This run uses the ASAP7 PDK with modified .lib files. The gates' delay, capacitance and power values were changed, so the results differ from those of the original ASAP7. The other PDK files (.lef, .gds, wire RC) are unchanged.

**src/rtl/rr_issue_arbiter32.sv**
```systemverilog
// 32-requester round-robin issue-select arbiter with a registered one-hot grant and a valid/ready output.
// Optional build macro RR_ARB_PERF_EN adds o_stall_cnt, a saturating count of stalled-grant cycles.
module rr_issue_arbiter32 #(
    parameter logic [4:0] RESET_PTR = 5'd0
) (
    input  logic        i_clk,
    input  logic        i_rst_n,
    input  logic [31:0] i_req,
    input  logic        i_flush,
    input  logic        i_ready,
    output logic        o_valid,
    output logic [31:0] o_grant,
    output logic [4:0]  o_grant_idx
`ifdef RR_ARB_PERF_EN
    ,
    output logic [15:0] o_stall_cnt
`endif
);

    logic [4:0]  ptr_r;
    logic        valid_r;
    logic [31:0] grant_r;
    logic [4:0]  grant_idx_r;

    logic        any_req_s;
    logic        load_s;
    logic [4:0]  sel_idx_s;
    logic [31:0] sel_s;

    // First set request bit, searching upward from ptr and wrapping past 31.
    function automatic logic [4:0] rr_pick(input logic [31:0] req, input logic [4:0] ptr);
        logic [4:0] idx;
        logic [4:0] cand;
        logic       found;
        idx   = 5'd0;
        found = 1'b0;
        for (int i = 0; i < 32; i++) begin
            cand = ptr + 5'(i);
            if (!found && req[cand]) begin
                idx   = cand;
                found = 1'b1;
            end else begin
                found = found;
            end
        end
        return idx;
    endfunction

    // Combinational selection and load decision.
    always_comb begin
        any_req_s = |i_req;
        load_s    = !valid_r || i_ready;
        sel_idx_s = rr_pick(i_req, ptr_r);
        if (any_req_s) begin
            sel_s = 32'd1 << sel_idx_s;
        end else begin
            sel_s = 32'd0;
        end
    end

    // Grant register and priority pointer; a stalled grant ignores i_req entirely.
    always_ff @(posedge i_clk or negedge i_rst_n) begin
        if (!i_rst_n) begin
            ptr_r       <= RESET_PTR;
            valid_r     <= 1'b0;
            grant_r     <= 32'd0;
            grant_idx_r <= 5'd0;
        end else if (i_flush) begin
            valid_r     <= 1'b0;
            grant_r     <= 32'd0;
            grant_idx_r <= 5'd0;
        end else if (load_s) begin
            valid_r <= any_req_s;
            grant_r <= sel_s;
            if (any_req_s) begin
                grant_idx_r <= sel_idx_s;
                ptr_r       <= sel_idx_s + 5'd1;
            end else begin
                grant_idx_r <= 5'd0;
            end
        end
    end

    assign o_valid     = valid_r;
    assign o_grant     = grant_r;
    assign o_grant_idx = grant_idx_r;

`ifdef RR_ARB_PERF_EN
    logic [15:0] stall_cnt_r;

    // Saturating stall counter; survives flush, cleared only by reset.
    always_ff @(posedge i_clk or negedge i_rst_n) begin
        if (!i_rst_n) begin
            stall_cnt_r <= 16'd0;
        end else if (valid_r && !i_ready && !i_flush && (stall_cnt_r != 16'hFFFF)) begin
            stall_cnt_r <= stall_cnt_r + 16'd1;
        end
    end

    assign o_stall_cnt = stall_cnt_r;
`endif

endmodule

```
**config.mk**
```make
export PLATFORM = asap7
export DESIGN_NAME = rr_issue_arbiter32
export DESIGN_NICKNAME = d
export VERILOG_FILES = /design/src/rtl/rr_issue_arbiter32.sv
export SDC_FILE = /design/constraint.sdc
export NUM_CORES = 1
export LEC_CHECK = 0
export BC_NLDM_LIB_FILES = /design/modified/asap7sc7p5t_AO_RVT_FF_nldm_211120.lib /design/modified/asap7sc7p5t_INVBUF_RVT_FF_nldm_220122.lib /design/modified/asap7sc7p5t_OA_RVT_FF_nldm_211120.lib /design/modified/asap7sc7p5t_SIMPLE_RVT_FF_nldm_211120.lib /design/modified/asap7sc7p5t_SEQ_RVT_FF_nldm_220123.lib
export BUFFER_PORTS_ARGS = -buffer_cell BUFx2_ASAP7_75t_R
export CORE_ASPECT_RATIO = 0.7
export CORE_MARGIN = 1.2
export CORE_UTILIZATION = 60
export CORNER = BC
export DETAILED_ROUTE_END_ITERATION = 12
export PLACE_DENSITY = 0.87
export SKIP_CTS_REPAIR_TIMING = 1
export SYNTH_ARGS = -nofsm -noshare
export SYNTH_HDL_FRONTEND = slang
export SYNTH_SLANG_ARGS = --single-unit
```
**constraint.sdc**
```tcl
# times in ps, capacitances in fF
create_clock -name i_clk -period 395 [get_ports i_clk]
set_input_delay 59.25 -clock i_clk [delete_from_list [all_inputs] [get_ports i_clk]]
set_output_delay 59.25 -clock i_clk [all_outputs]
set_load 1 [all_outputs]
```
**asap7_excerpts/config.mk**
```make
# Excerpt of asap7/config.mk
# A value set with ?= is a default, which the design's own settings replace.
export DONT_USE_CELLS          = *x1p*_ASAP7* *xp*_ASAP7*
export DONT_USE_CELLS          += SDF* ICG*
export MIN_ROUTING_LAYER       ?= M2
export MIN_CLK_ROUTING_LAYER   ?= M4
export MAX_ROUTING_LAYER       ?= M7
```
**asap7_excerpts/tech.lef**
```lef
# Excerpt of asap7/lef/asap7_tech_1x_201209.lef
LAYER M2
  TYPE ROUTING ;
  DIRECTION HORIZONTAL ;
  WIDTH 0.018 ;
  PITCH 0.045 0.036 ;
END M2
LAYER M3
  TYPE ROUTING ;
  DIRECTION VERTICAL ;
  PITCH 0.036 ;
  WIDTH 0.018 ;
END M3
LAYER M4
  TYPE ROUTING ;
  DIRECTION HORIZONTAL ;
  PITCH 0.048 ;
  WIDTH 0.024 ;
END M4
LAYER M5
  TYPE ROUTING ;
  DIRECTION VERTICAL ;
  PITCH 0.048 ;
  WIDTH 0.024 ;
END M5
LAYER M6
  TYPE ROUTING ;
  DIRECTION HORIZONTAL ;
  PITCH 0.064 ;
  WIDTH 0.032 ;
END M6
LAYER M7
  TYPE ROUTING ;
  DIRECTION VERTICAL ;
  PITCH 0.064 ;
  WIDTH 0.032 ;
  TYPE ROUTING ;
  DIRECTION VERTICAL ;
END M7
# Excerpt of asap7/lef/asap7sc7p5t_28_R_1x_220121a.lef
SITE asap7sc7p5t
  CLASS CORE ;
  SIZE 0.054 BY 0.270 ;
END asap7sc7p5t
```
**asap7_excerpts/setRC.tcl**
```tcl
# Excerpt of asap7/setRC.tcl
# kohm/um and fF/um, for estimates until the routed wires are extracted.
set_layer_rc -layer M2 -resistance 4.62311E-02 -capacitance 1.84542E-01
set_layer_rc -layer M3 -resistance 3.63251E-02 -capacitance 1.53955E-01
set_layer_rc -layer M4 -resistance 2.03083E-02 -capacitance 1.89434E-01
set_layer_rc -layer M5 -resistance 1.93005E-02 -capacitance 1.71593E-01
set_layer_rc -layer M6 -resistance 1.18619E-02 -capacitance 1.76146E-01
set_layer_rc -layer M7 -resistance 1.25311E-02 -capacitance 1.47030E-01
set_wire_rc -signal -resistance 3.23151E-02 -capacitance 1.73323E-01
set_wire_rc -clock -resistance 5.13971E-02 -capacitance 1.44549E-01
```
**asap7_excerpts/modified/cells.lib**
```liberty
/* modified .lib: these are not the original PDK's values */
/* An excerpt, not the whole library; the values are the modified ones that the flow read. Cells:
   for some kinds of gate, the type with the most instances after synthesis (run 1). Some cells of
   the worst setup path after synthesis (run 1) are included. Delay tables are given for some arcs
   of that path, cut to the rows and columns near its slews and loads. Further tables are examples,
   with their first few index points only. Units and nominal conditions, the same in each file, are
   given once. Other cells, attributes and tables are omitted. */
/* /design/modified/asap7sc7p5t_AO_RVT_FF_nldm_211120.lib (modified) */
library (asap7sc7p5t_AO_RVT_FF_nldm_211120) {
  delay_model : table_lookup;
  capacitive_load_unit (1,ff);
  leakage_power_unit : "1pW";
  time_unit : "1ps";
  voltage_unit : "1V";
  nom_voltage : 0.77;
  lu_table_template (delay_template_7x7_x1) {
    variable_1 : input_net_transition;
    variable_2 : total_output_net_capacitance;
  }
  cell (AO21x1_ASAP7_75t_R) {
    area : 0.08748;
    leakage_power () {
      value : 59.0509;
    }
    pin (Y) {
      direction : output;
      function : "(A1 * A2) + (B)";
      max_capacitance : 46.08;
      timing () {
        related_pin : "A2";
        timing_sense : positive_unate;
        timing_type : combinational;
        cell_fall (delay_template_7x7_x1) {
          index_1 ("5, 10, 20");
          index_2 ("0.72, 1.44, 2.88");
          values ( \
            "7.16587, 8.31628, 10.3166", \
            "7.89424, 9.04026, 11.0342", \
            "9.27018, 10.4323, 12.4432" \
          );
        }
      }
    }
    pin (A1) {
      direction : input;
      capacitance : 0.533207;
    }
    pin (A2) {
      direction : input;
      capacitance : 0.545389;
    }
    pin (B) {
      direction : input;
      capacitance : 0.545638;
    }
  }
}
/* /design/modified/asap7sc7p5t_INVBUF_RVT_FF_nldm_220122.lib (modified) */
library (asap7sc7p5t_INVBUF_RVT_FF_nldm_211120) {
  lu_table_template (delay_template_7x7_x1) {
    variable_1 : input_net_transition;
    variable_2 : total_output_net_capacitance;
  }
  cell (BUFx2_ASAP7_75t_R) {
    area : 0.0729;
    leakage_power () {
      value : 46.9684;
    }
    pin (Y) {
      direction : output;
      function : "A";
      max_capacitance : 92.16;
    }
    pin (A) {
      direction : input;
      capacitance : 0.513567;
    }
  }
  cell (BUFx3_ASAP7_75t_R) {
    area : 0.08748;
    pin (Y) {
      direction : output;
      function : "A";
      max_capacitance : 92.16;
      timing () {
        related_pin : "A";
        timing_sense : positive_unate;
        timing_type : combinational;
        cell_rise (delay_template_7x7_x1) {
          index_1 ("5, 10, 20");
          index_2 ("1.44, 2.88, 5.76");
          values ( \
            "7.65541, 8.75866, 10.6712", \
            "8.66435, 9.75322, 11.6585", \
            "10.4448, 11.5467, 13.4603" \
          );
        }
      }
    }
    pin (A) {
      direction : input;
      capacitance : 0.617227;
    }
  }
  cell (INVx1_ASAP7_75t_R) {
    area : 0.04374;
    leakage_power () {
      value : 29.0284;
    }
    pin (Y) {
      direction : output;
      function : "!A";
      max_capacitance : 46.08;
      timing () {
        related_pin : "A";
        timing_sense : negative_unate;
        timing_type : combinational;
        cell_rise (delay_template_7x7_x1) {
          index_1 ("5, 10");
          index_2 ("0.72, 1.44");
          values ( \
            "4.37585, 6.03971", \
            "5.62111, 7.45655" \
          );
        }
      }
    }
    pin (A) {
      direction : input;
      capacitance : 0.60167;
    }
  }
}
/* /design/modified/asap7sc7p5t_OA_RVT_FF_nldm_211120.lib (modified) */
library (asap7sc7p5t_OA_RVT_FF_nldm_211120) {
  lu_table_template (delay_template_7x7_x1) {
    variable_1 : input_net_transition;
    variable_2 : total_output_net_capacitance;
  }
  power_lut_template (power_template_7x7_x1) {
    variable_1 : input_transition_time;
    variable_2 : total_output_net_capacitance;
  }
  cell (OA211x2_ASAP7_75t_R) {
    area : 0.11664;
    leakage_power () {
      value : 80.2051;
    }
    pin (Y) {
      direction : output;
      function : "(A1 * B * C) + (A2 * B * C)";
      max_capacitance : 92.16;
      timing () {
        related_pin : "A2";
        timing_sense : positive_unate;
        timing_type : combinational;
        cell_fall (delay_template_7x7_x1) {
          index_1 ("5, 10, 20");
          index_2 ("1.44, 2.88");
          values ( \
            "17.3643, 19.5461", \
            "18.3749, 20.548", \
            "20.761, 22.9344" \
          );
        }
      }
      internal_power () {
        related_pin : "C";
        when : "(!A1 * A2 * B)";
        rise_power (power_template_7x7_x1) {
          index_1 ("5, 10");
          index_2 ("1.44, 2.88, 5.76");
          values ( \
            "0.16931, 0.173736, 0.180548", \
            "0.16774, 0.172016, 0.178887" \
          );
        }
      }
    }
    pin (A1) {
      direction : input;
      capacitance : 0.459991;
    }
    pin (A2) {
      direction : input;
      capacitance : 0.484856;
    }
    pin (B) {
      direction : input;
      capacitance : 0.371464;
    }
    pin (C) {
      direction : input;
      capacitance : 0.380172;
    }
  }
}
/* /design/modified/asap7sc7p5t_SIMPLE_RVT_FF_nldm_211120.lib (modified) */
library (asap7sc7p5t_SIMPLE_RVT_FF_nldm_250407) {
  lu_table_template (delay_template_7x7) {
    variable_1 : input_net_transition;
    variable_2 : total_output_net_capacitance;
  }
  power_lut_template (power_template_7x7) {
    variable_1 : input_transition_time;
    variable_2 : total_output_net_capacitance;
  }
  cell (AND3x1_ASAP7_75t_R) {
    area : 0.08748;
    cell_leakage_power : 56.7444;
    leakage_power () {
      value : 56.7444;
    }
    pin (Y) {
      direction : output;
      function : "(A * B * C)";
      max_capacitance : 46.08;
    }
    pin (A) {
      direction : input;
      capacitance : 0.503058;
    }
    pin (B) {
      direction : input;
      capacitance : 0.471584;
    }
    pin (C) {
      direction : input;
      capacitance : 0.496971;
    }
  }
  cell (AND5x1_ASAP7_75t_R) {
    area : 0.11664;
    pin (Y) {
      direction : output;
      function : "(A * B * C * D * E)";
      max_capacitance : 368.64;
      timing () {
        related_pin : "A";
        timing_sense : positive_unate;
        timing_type : combinational;
        cell_fall (delay_template_7x7) {
          index_1 ("10, 20");
          index_2 ("5.76, 11.52");
          values ( \
            "19.9904, 29.8859", \
            "22.2798, 32.1742" \
          );
        }
      }
    }
    pin (A) {
      direction : input;
      capacitance : 0.435651;
    }
    pin (B) {
      direction : input;
      capacitance : 0.4012;
    }
    pin (C) {
      direction : input;
      capacitance : 0.400112;
    }
    pin (D) {
      direction : input;
      capacitance : 0.399864;
    }
    pin (E) {
      direction : input;
      capacitance : 0.431512;
    }
  }
  cell (NAND2x1_ASAP7_75t_R) {
    area : 0.08748;
    cell_leakage_power : 40.1625;
    leakage_power () {
      value : 40.1625;
    }
    pin (Y) {
      direction : output;
      function : "(!A) + (!B)";
      max_capacitance : 46.08;
      timing () {
        related_pin : "B";
        timing_sense : negative_unate;
        timing_type : combinational;
        cell_fall (delay_template_7x7) {
          index_1 ("5, 10");
          index_2 ("0.72, 1.44");
          values ( \
            "3.91131, 5.08942", \
            "4.78524, 6.19607" \
          );
        }
      }
      internal_power () {
        related_pin : "B";
        rise_power (power_template_7x7) {
          index_1 ("5, 10, 20");
          index_2 ("0.72, 1.44, 2.88");
          values ( \
            "0.225323, 0.246351, 0.265591", \
            "0.205508, 0.223752, 0.244972", \
            "0.198503, 0.209417, 0.224059" \
          );
        }
      }
    }
    pin (A) {
      direction : input;
      capacitance : 0.820025;
    }
    pin (B) {
      direction : input;
      capacitance : 0.821218;
    }
  }
  cell (NOR3x1_ASAP7_75t_R) {
    area : 0.16038;
    cell_leakage_power : 34.4256;
    leakage_power () {
      value : 34.4256;
    }
    pin (Y) {
      direction : output;
      function : "(!A * !B * !C)";
      max_capacitance : 46.08;
      timing () {
        related_pin : "A";
        timing_sense : negative_unate;
        timing_type : combinational;
        cell_rise (delay_template_7x7) {
          index_1 ("5, 10");
          index_2 ("0.72, 1.44");
          values ( \
            "3.92946, 5.13845", \
            "4.72753, 5.95271" \
          );
        }
      }
    }
    pin (A) {
      direction : input;
      capacitance : 1.5357;
    }
    pin (B) {
      direction : input;
      capacitance : 1.49424;
    }
    pin (C) {
      direction : input;
      capacitance : 1.4522;
    }
  }
  cell (OR3x1_ASAP7_75t_R) {
    area : 0.08748;
    cell_leakage_power : 34.9472;
    leakage_power () {
      value : 34.9472;
    }
    pin (Y) {
      direction : output;
      function : "(A) + (B) + (C)";
      max_capacitance : 46.08;
    }
    pin (A) {
      direction : input;
      capacitance : 0.673306;
    }
    pin (B) {
      direction : input;
      capacitance : 0.631583;
    }
    pin (C) {
      direction : input;
      capacitance : 0.665656;
    }
  }
  cell (OR4x1_ASAP7_75t_R) {
    area : 0.10206;
    pin (Y) {
      direction : output;
      function : "(A) + (B) + (C) + (D)";
      max_capacitance : 46.08;
      timing () {
        related_pin : "C";
        timing_sense : positive_unate;
        timing_type : combinational;
        cell_fall (delay_template_7x7) {
          index_1 ("5, 10");
          index_2 ("0.72, 1.44, 2.88");
          values ( \
            "20.509, 22.8726, 26.7302", \
            "21.2416, 23.5943, 27.4562" \
          );
        }
      }
    }
    pin (A) {
      direction : input;
      capacitance : 0.676638;
    }
    pin (B) {
      direction : input;
      capacitance : 0.632054;
    }
    pin (C) {
      direction : input;
      capacitance : 0.630704;
    }
    pin (D) {
      direction : input;
      capacitance : 0.649356;
    }
  }
  cell (TIEHIx1_ASAP7_75t_R) {
    area : 0.04374;
    cell_leakage_power : 0.56215;
    leakage_power () {
      value : 0.56215;
    }
    pin (H) {
      direction : output;
      function : "1";
    }
  }
  cell (XNOR2x2_ASAP7_75t_R) {
    area : 0.16038;
    cell_leakage_power : 134.298;
    leakage_power () {
      value : 134.298;
    }
    pin (Y) {
      direction : output;
      function : "(A * B) + (!A * !B)";
      max_capacitance : 92.16;
      timing () {
        related_pin : "A";
        timing_sense : non_unate;
        timing_type : combinational;
        cell_rise (delay_template_7x7) {
          index_1 ("5, 10");
          index_2 ("1.44, 2.88, 5.76");
          values ( \
            "15.1368, 16.792, 19.7637", \
            "15.9802, 17.6394, 20.608" \
          );
        }
      }
    }
    pin (A) {
      direction : input;
      capacitance : 0.822502;
    }
    pin (B) {
      direction : input;
      capacitance : 0.770898;
    }
  }
}
/* /design/modified/asap7sc7p5t_SEQ_RVT_FF_nldm_220123.lib (modified) */
library (asap7sc7p5t_SEQ_RVT_FF_nldm_220123) {
  lu_table_template (delay_template_7x7) {
    variable_1 : input_net_transition;
    variable_2 : total_output_net_capacitance;
  }
  power_lut_template (passive_power_template_7x1) {
    variable_1 : input_transition_time;
  }
  cell (DFFASRHQNx1_ASAP7_75t_R) {
    area : 0.37908;
    leakage_power () {
      value : 146.817;
    }
    pin (QN) {
      direction : output;
      function : "IQN";
      max_capacitance : 46.08;
      timing () {
        related_pin : "CLK";
        timing_sense : non_unate;
        timing_type : rising_edge;
        cell_rise (delay_template_7x7) {
          index_1 ("5, 10, 20");
          index_2 ("0.72, 1.44");
          values ( \
            "24.383, 26.714", \
            "25.3829, 27.7207", \
            "27.1701, 29.5081" \
          );
        }
      }
    }
    pin (CLK) {
      direction : input;
      capacitance : 0.483026;
      internal_power () {
        when : "(!D * !RESETN * !SETN * !QN)";
        rise_power (passive_power_template_7x1) {
          index_1 ("5, 10, 20");
          values ( \
            "0.24084, 0.237355, 0.23398" \
          );
        }
      }
    }
    pin (D) {
      direction : input;
      capacitance : 0.598492;
    }
    pin (RESETN) {
      direction : input;
      capacitance : 0.770793;
    }
    pin (SETN) {
      direction : input;
      capacitance : 1.11788;
    }
    ff (IQN,IQNN) {
      clear : "!SETN";
      clocked_on : "CLK";
      next_state : "!D";
      preset : "!RESETN";
    }
  }
}
```
(results with the modified .lib)
Word level (Yosys, flattened, before mapping):

Cells that the tools add are included.

* bits in registers: 43
* bits in latches: 0
* memory bits (writable): 0
* ROM bits: 0
* bits of input ports: 36
* memories kept: 0

* $add $sub $neg: 32
* multipliers: 0
* divide/modulo/power cells: 0
* $lt $le $gt $ge: 32
* equality and inequality tests: 0
* shift-type cells: 1
* mux-type cells: 135
* bitwise logic cells: 1
* reductions and logical operators: 67

Operator list (number)
* < comparator 5 x 6 -> 1 bit (second input constant): 32
* two-way mux 5 bit: 35
* binary-select mux 1 bit (select 5 bit): 32
* two-way mux 32 bit: 3
* adder 5 bit (second input constant): 16
* two-way mux 1 bit: 65
* adder 5 x 4 -> 5 bit (second input constant): 8
* zero test 1 bit: 32
* OR reduction 32 bit: 1
* left shift 1 x 5 -> 32 bit (first input constant): 1
* logical AND 1 bit: 31
* adder 5 x 3 -> 5 bit (second input constant): 4
* adder 5 x 1 -> 5 bit (second input constant): 2
* adder 5 x 2 -> 5 bit (second input constant): 2
* AND reduction 3 bit: 1
* nonzero test 2 bit: 1
* logical OR 1 bit: 1
* NOT 1 bit: 1

Depth between registers and ports, before layout:

Gate-level depths: netlist (run 1).

* word-level depth: 100
* depth in mapped cells: 21
* mapped depth without buffers: 14

Worst setup path after synthesis (run 1):

OpenSTA, ideal clock, no wires.

* path kind: input-to-reg
* start point: in i_req[9]
* end point: reg ptr_r[4]
* arrival: 306.1 ps
* required time: 385.5 ps
* path slack: 79.4 ps
* stages: 16
* path through: NAND2x1 OA211x2 OA33x2 OA211x2 OA211x2 AND5x1 AND3x2 BUFx3 AND3x1 AO21x1 OR4x1 OR4x1 OR3x1 NAND2x1 OA211x2 BUFx3

* word-level cells in the longest chain between the ends: 97
* elaborated cells between the ends (all ways): 192
* those cells by class: add/sub: 1; mux: 127; reduce/logical: 64

RTL lines
* start, declared: line 8 `input logic [31:0] i_req,`
* binary-select mux 1 bit (select 5 bit): line 39 `if (!found && req[cand]) begin`
* two-way mux 1 bit (not written as such): line 39
* two-way mux 1 bit: line 39
* zero test 1 bit: line 39
* logical AND 1 bit: line 39
* two-way mux 1 bit: line 39
* zero test 1 bit: line 39
* logical AND 1 bit: line 39
* [... 81 more ...]
* two-way mux 1 bit: line 39
* zero test 1 bit: line 39
* logical AND 1 bit: line 39
* two-way mux 1 bit: line 39
* zero test 1 bit: line 39
* logical AND 1 bit: line 39
* two-way mux 5 bit: line 39
* adder 5 x 1 -> 5 bit: line 77 `ptr_r <= sel_idx_s + 5'd1;`
* end signal, assigned: line 77
* end, declared: line 20 `logic [4:0] ptr_r;`

Parallel ways exist; a longest one is shown, timed or not. The select of a mux whose other input is x is not followed.
A chain may end at the register's enable or synchronous reset.

Final worst setup path (run 1):

* start point: reg ptr_r[1]
* end point: reg ptr_r[4]

* word-level cells in the longest chain between the ends: 97
* elaborated cells between the ends (all ways): 221
* those cells by class: add/sub: 32; mux: 127; reduce/logical: 62

RTL lines (line)
* parallel branches: the longest is 95 deep, another holds adder 5 x 1 -> 5 bit
* two-way mux 5 bit (*): 39
* adder 5 x 1 -> 5 bit (*): 77

Mark *: on every way between the ends. The select of a mux whose other input is x is not followed.

Cells and area after synthesis (run 1), for the excerpt's cell types:

Instances and area
* INVx1: number 87, area 3.805 sq um
* OA211x2: number 76, area 8.865 sq um
* NAND2x1: number 74, area 6.474 sq um
* OR3x1: number 58, area 5.074 sq um
* BUFx2: number 57, area 4.155 sq um
* AND3x1: number 44, area 3.849 sq um
* DFFASRHQNx1: number 43, area 16.300 sq um
* AO21x1: number 40, area 3.499 sq um
* XNOR2x2: number 30, area 4.811 sq um
* NOR3x1: number 28, area 4.491 sq um
* BUFx3: number 16, area 1.400 sq um
* OR4x1: number 14, area 1.429 sq um
* AND5x1: number 9, area 1.050 sq um
* TIEHIx1: number 1, area 0.044 sq um
* types not in the excerpt (34): number 388, area 49.091 sq um
* total: number 965, area 114.336 sq um

Worst setup path after synthesis (run 1), arc by arc:

OpenSTA, ideal clock, no wires.

* path kind: input-to-reg
* arrival at the input port: 59.2 ps

Arc by arc
* NAND2x1: timing arc B to Y, edge in and out rise to fall, input transition 0.0 ps, fanout 2, load capacitance 0.90 fF, cell delay 3.3 ps
* OA211x2: timing arc B to Y, edge in and out fall to fall, input transition 5.5 ps, fanout 5, load capacitance 3.02 fF, cell delay 22.5 ps
* OA33x2: timing arc A1 to Y, edge in and out fall to fall, input transition 11.9 ps, fanout 1, load capacitance 0.37 fF, cell delay 22.2 ps
* OA211x2: timing arc C to Y, edge in and out fall to fall, input transition 7.1 ps, fanout 2, load capacitance 1.04 fF, cell delay 21.0 ps
* OA211x2: timing arc A2 to Y, edge in and out fall to fall, input transition 8.0 ps, fanout 4, load capacitance 2.53 fF, cell delay 19.6 ps
* AND5x1: timing arc A to Y, edge in and out fall to fall, input transition 10.9 ps, fanout 5, load capacitance 2.20 fF, cell delay 14.1 ps
* AND3x2: timing arc C to Y, edge in and out fall to fall, input transition 10.4 ps, fanout 5, load capacitance 2.40 fF, cell delay 12.1 ps
* BUFx3: timing arc A to Y, edge in and out fall to fall, input transition 6.6 ps, fanout 10, load capacitance 5.06 fF, cell delay 10.8 ps
* AND3x1: timing arc A to Y, edge in and out fall to fall, input transition 7.7 ps, fanout 3, load capacitance 1.50 fF, cell delay 9.8 ps
* AO21x1: timing arc A2 to Y, edge in and out fall to fall, input transition 7.2 ps, fanout 1, load capacitance 0.63 fF, cell delay 7.3 ps
* OR4x1: timing arc C to Y, edge in and out fall to fall, input transition 3.6 ps, fanout 1, load capacitance 0.63 fF, cell delay 20.0 ps
* OR4x1: timing arc C to Y, edge in and out fall to fall, input transition 7.8 ps, fanout 2, load capacitance 2.12 fF, cell delay 25.1 ps
* OR3x1: timing arc C to Y, edge in and out fall to fall, input transition 13.9 ps, fanout 3, load capacitance 3.04 fF, cell delay 23.4 ps
* NAND2x1: timing arc A to Y, edge in and out fall to rise, input transition 16.2 ps, fanout 3, load capacitance 2.33 fF, cell delay 12.3 ps
* OA211x2: timing arc A1 to Y, edge in and out rise to rise, input transition 15.8 ps, fanout 1, load capacitance 0.62 fF, cell delay 16.2 ps
* BUFx3: timing arc A to Y, edge in and out rise to rise, input transition 6.1 ps, fanout 1, load capacitance 0.60 fF, cell delay 7.2 ps

* arrival: 306.1 ps
* required time: 385.5 ps
* path slack: 79.4 ps

(results with the modified .lib)
==> impl_metrics.json, run 1 <==
{
  "status": "finished clean",
  "grt_pass1_wl_um": 4880,
  "die_area_um2": 264,
  "htreeDepth": 2,
  "antenna_left": 0,
  "synth_area_um2": 114,
  "yosysWarnings": 1,
  "worst_slew_pin_slew_ps": 105,
  "setup_tns_ps": 0,
  "drive_gt1_share_pct": 36.4,
  "crit_chain": "BUFx6f > NAND2x1 > OA211x2 > OA33x2 > OA211x2 > OA211x2 > AND5x1 > AND3x2 > AND4x1 > OA211x2 > OA22x2 > OR5x2 > OA21x2 > NAND2x1 > OA211x2",
  "hold_depth": 1,
  "initial_core_util_pct": 61.4,
  "drv_cap": 0,
  "yosys.area.top_type": "DFFASRHQNx1",
  "hp-start": "o_grant_idx[0]",
  "n_fill_cell": 920,
  "synth_compound_area_share_pct": 40.6,
  "period_minus_slack_ps": 378,
  "crit_cells": 15,
  "grt_max_degree": 44,
  "drt_iter0_markers": 664,
  "rsz0062_at_grt": "false",
  "diodes": 0,
  "yosysSeqAreaShare_pct": 14.3,
  "clkTransAtPathRegs_ps": 13,
  "synthTopCellsByArea": "DFFASRHQNx1 (14%), OA211x2 (7.8%), NAND2x1 (5.7%), AOI211x1 (4.9%), OA33x2 (4.8%)",
  "grt.total_usage_pct": 14.3,
  "dieHeight_um": 13.9,
  "fmax_ghz": 2.65,
  "synth-simple-area-share_pct": 30.6,
  "root_buffer": "BUFx4",
  "wirelength_um": 3320,
  "grt_pass1_vias": 9073,
  "fin_crit_sh_pct": 95.6,
  "row_count": 42,
  "reg2reg_from": "ptr_r[1]",
  "cts_buffers": 5,
  "syn_avg_cell_area_um2": 0.118,
  "cts_buffer_depth": 2,
  "relSlewSlack_pct": 67.1,
  "crit_path_start": "ptr_r[1]",
  "clock-sinks": 43,
  "hold_path.class": "flip-flop to flip-flop",
  "wl_per_cell_um": 2.98,
  "cpMaxStageDelayCell": "DFFASRHQNx1",
  "grt-ovfl-total": 0,
  "synthAdderAreaFrac_pct": 0,
  "final_hold_viol_count": 0,
  "nets": 1065,
  "portBuffers": 73,
  "clkLatencyLatePin_ps": 28,
  "critPathTopFamily": "compound AO/OA/AOI/OAI gates",
  "clock_skew_ps": 1.74,
  "ys_ff_latch": 43,
  "cpPeakStageDelay_ps": 54,
  "critPathBufInv": 1,
  "synth_comb_area_leader": "compound AO/OA/AOI/OAI gates",
  "drv_slew": 0,
  "drc": 0,
  "critPathKind": "flip-flop to flip-flop",
  "core_area_um2": 186,
  "startpoint_type": "flip-flop",
  "crit_fanout": 40,
  "crit_top_cell": "OA211x2",
  "place_congestion": 0.773,
  "synthCells": 965,
  "cts_tree": "done",
  "vias_per_cell": 10.0,
  "crit_required_ps": 413,
  "synth.distinct_cells": 48,
  "vias": 11200,
  "ios": 74,
  "drt_first_pass_iters": 4,
  "r2r_cells": 15,
  "end_kind": "flip-flop",
  "dpl.hpwl_um": 2690,
  "finalSetupViolCount": 0,
  "syn2layout_area_growth_pct": 5.04,
  "netlist.area_leader.share_pct": 14.3,
  "die_w_um": 18.9,
  "synth_xor_area_share_pct": 4.79,
  "cp.arrival_ps": 396
}
[layout make-up]
type,instances,area (µm²),area share [%]
inverter,89,3.92,3.27
timing repair buffer,98,7.74,6.45
tie,43,1.88,1.57
clock buffer,6,0.744,0.619
multi-input combinational,749,86.9,72.3
tap,84,2.45,2.04
clock inverter,2,0.175,0.146
sequential,43,16.3,13.6
[through the flow]
stage | util (%) | worst slack (ps) | instance area, µm² | instances | hold WS (ps)
final | 64.5 | 17.4 | 120 | 1114 | 25.1
after global routing | 64.5 | 16.2 | 120 | 1114 | 25.7
after CTS | 64.5 | 29.3 | 120 | 1114 | 25.1
after detailed placement | 64.0 | 31.6 | 119 | 1106 | 24.9
after global placement | 64.0 | 36.4 | 119 | 1106 | 24.8
after floorplan | - | 79.4 | 116 | 1007 | 23.8
[sequential cells by signal, indices dropped and copies added, names as in the netlist]
| name | cells |
|---|---|
| o_valid | 1 |
| o_grant | 32 |
| ptr_r | 5 |
| o_grant_idx | 5 |
[path summary, 6_finish.rpt]
path / slack [ps] / to
worst max-delay path: 17 / ptr_r[4]
worst min-delay path: 25 / o_grant_idx[0]
worst max register to register: 17 / ptr_r[4]
worst min register to register: 25 / o_grant_idx[0]
max in group asynchronous: 321 / o_grant[25]
min in group asynchronous: 44 / o_grant[14]
[cell families after synthesis]
| kind of cell | after synthesis |
|---|---|
| XOR/XNOR | 34 |
| flip-flops | 43 |
| other | 1 |
| buffers and inverters | 172 |
| AND/OR/NAND/NOR | 356 |
| AO/OA/AOI/OAI | 359 |
[Yosys cell counts, drive strengths merged]
master and instances:
NAND3 6, AO31 4, OAI22 16, AND4 17, AO22 12, BUF 83, OA21 26, NAND2 74
OAI21 25, AOI221 1, AO21 40, AO32 33, AOI22 5, AND2 42, AO221 20, OR2 28
OA211 76, NOR3 28, OA33 38, OR4 14, AOI211 32, DFFASRHQN 43, AND3 45, NOR2 28
OR3 59, TIEHI 1, AO222 2, XNOR2 32, AND5 10, AO211 6, OR5 5, OA31 3
XOR2 2, INV 89, OA22 4, AOI21 16
[routing by layer]
metal	wire length (µm)	vias up	GRT usage [%]
M6	14	0	0
M4	843	195	9.84
M2	966	5658	33.7
M3	1400	1507	24.8
M1	-	3793	-
M7	0	-	0
M5	92	24	1.61
[cells in the final DEF, fill, tap and decap left out, types with 5 or more instances in the layout]
cell         count
OA21x2          26
OR4x1           14
XNOR2x2         30
AOI22x1          5
NOR2x1          28
BUFx4            5
AO211x2          6
NAND3x1          6
OA211x2         76
OAI22x1         16
OR3x1           58
OR2x2           28
BUFx3           21
AND4x1          15
OAI21x1         25
AND3x1          44
NOR3x1          28
AND5x1           9
AOI211x1        32
NAND2x1         74
DFFASRHQNx1     43
AO32x1          33
AO22x1          12
AO21x1          40
INVx1           87
OA33x2          38
AND2x2          39
TIEHIx1         43
AO221x1         20
AOI21x1         16
BUFx2           73
Power of run 1 is left out: the tool's default activity adds up to more than one toggle a clock period on the data nets, which glitch-free logic cannot reach.
==> inputs of run 2 (changes only) <==
GPL_TIMING_DRIVEN = 0   (was unset)
(results with the modified .lib)
==> run 2 against run 1 <==
Register-to-register slack gained 16 ps. Fmax grew 4.5%. Worst hold slack got worse by 0.46 ps. Wire length grew 7.5%. Via count increased by 3.1%. First-iteration DRC count fell by 19%.
==> impl_metrics.json, run 2 (synthesis results as in run 1) <==
{
  "clkTransAtPathRegs_ps": 12,
  "hold_path.class": "flip-flop to flip-flop",
  "critPathTopFamily": "simple AND/OR/NAND/NOR gates",
  "cp-endpoint": "ptr_r[4]",
  "die_area_um2": 264,
  "diodes": 0,
  "m3_length_um": 1510,
  "clock_skew_ps": 1.45,
  "status": "finished clean",
  "reg2reg_to": "ptr_r[4]",
  "wl_m4_um": 920,
  "fmax_ghz": 2.77,
  "wirelength_m2_um": 1030,
  "drv_slew": 0,
  "crit_chain": "INVx1 > BUFx2 > BUFx2 > BUFx3 > BUFx3 > AOI211x1 > OA33x2 > NAND2x1 > AND5x1 > AND3x2 > AND4x1 > BUFx3 > AND3x1 > AND4x1 > OR5x2 > OA21x2 > BUFx6f > AO31x2 > OA211x2 > BUFx3",
  "cts_buffer_depth": 2,
  "grt_pass1_wl_um": 5210,
  "drv_cap": 0,
  "largest_reg_flops": 32,
  "regArea_um2": 16.3,
  "rsz0062_at_grt": "false",
  "cpMaxStageDelayCell": "DFFASRHQNx1",
  "ff2ff_setup_slack_ps": 34,
  "dpl.hpwl_um": 2910,
  "root_buffer": "BUFx4",
  "drive_gt1_share_pct": 39.8,
  "fin_crit_sh_pct": 91.5,
  "grt_max_degree": 44,
  "grt.total_usage_pct": 15.4,
  "place_congestion": 0.703,
  "crit_required_ps": 413,
  "critPathKind": "flip-flop to flip-flop",
  "drt_iter0_markers": 538,
  "finalSetupViolCount": 0,
  "layout_commonest_cell": "BUFx2",
  "cts_buffers": 5,
  "antenna_left": 0,
  "wirelength_um": 3570,
  "n_fill_cell": 1008,
  "nets": 1123,
  "critPathBufInv": 8,
  "crit_fanout": 10,
  "ios": 74,
  "end_kind": "flip-flop",
  "die_w_um": 18.9,
  "cpPeakStageDelay_ps": 34,
  "vias_per_cell": 9.83,
  "final_cell_mix": "BUFx2 (130), INVx1 (87), OA211x2 (76)",
  "htreeDepth": 2,
  "crit_path_start": "ptr_r[0]",
  "grt_pass1_vias": 9569,
  "r2r_cells": 20,
  "grt-ovfl-total": 0,
  "core_area_um2": 186,
  "portBuffers": 73,
  "wl_per_cell_um": 3.05,
  "startpoint_type": "flip-flop",
  "crit_cells": 20,
  "initial_core_util_pct": 61.4,
  "relSlewSlack_pct": 63.8,
  "setup_tns_ps": 0,
  "cts_tree": "done",
  "dieHeight_um": 13.9,
  "clock-sinks": 43,
  "clkLatencyLatePin_ps": 27,
  "reg2reg_from": "ptr_r[0]",
  "multi_input_area_um2": 86.9,
  "drt_first_pass_iters": 4,
  "period_minus_slack_ps": 361,
  "vias": 11500,
  "syn2layout_area_growth_pct": 9.21,
  "drc": 0,
  "cp.arrival_ps": 380,
  "worst_slew_pin_slew_ps": 116,
  "final_hold_viol_count": 0,
  "row_count": 42,
  "crit_top_cell": "BUFx3"
}
## run 2: worst min-delay path by stage
stage	start	endpoint	cells past startpoint
after floorplan	o_grant[12]	o_grant[12]	1
after global placement	o_grant_idx[0]	o_grant_idx[0]	1
after detailed placement	o_grant_idx[0]	o_grant_idx[0]	1
after CTS	o_grant_idx[0]	o_grant_idx[0]	1
after global routing	o_grant[4]	o_grant[4]	1
final	o_grant_idx[0]	o_grant_idx[0]	1
## run 2: layout make-up
type                       instances  area share, %
multi-input combinational        749           69.6
sequential                        43           13.1
buffer                            83           5.76
timing repair buffer              73           4.26
inverter                          89           3.14
tap                               84           1.96
tie                               43           1.51
clock buffer                       6          0.596
clock inverter                     2          0.140
## run 2: metrics by stage
| stage | setup slack [ps] | hold WS, ps | instances | area, µm² | utilization [%] |
|---|---|---|---|---|---|
| CTS | 45.9 | 24.8 | 1172 | 125 | 67.1 |
| finish | 33.6 | 24.7 | 1172 | 125 | 67.1 |
| detailed placement | 46.9 | 24.7 | 1164 | 124 | 66.6 |
| floorplan | 79.4 | 23.8 | 1007 | 116 | - |
| global placement | 47.9 | 24.5 | 1164 | 124 | 66.6 |
| global route | 32.3 | 25.5 | 1172 | 125 | 67.1 |
## run 2: layer usage
layer	share of wire [%]	track usage [%]	up-vias
M7	0	0	-
M6	0.64	0	0
M5	2.3	1.53	33
M4	26	9.33	198
M3	42	27.1	1588
M2	29	37.3	5791
M1	-	-	3909
Power of run 2 is left out for the same reason.
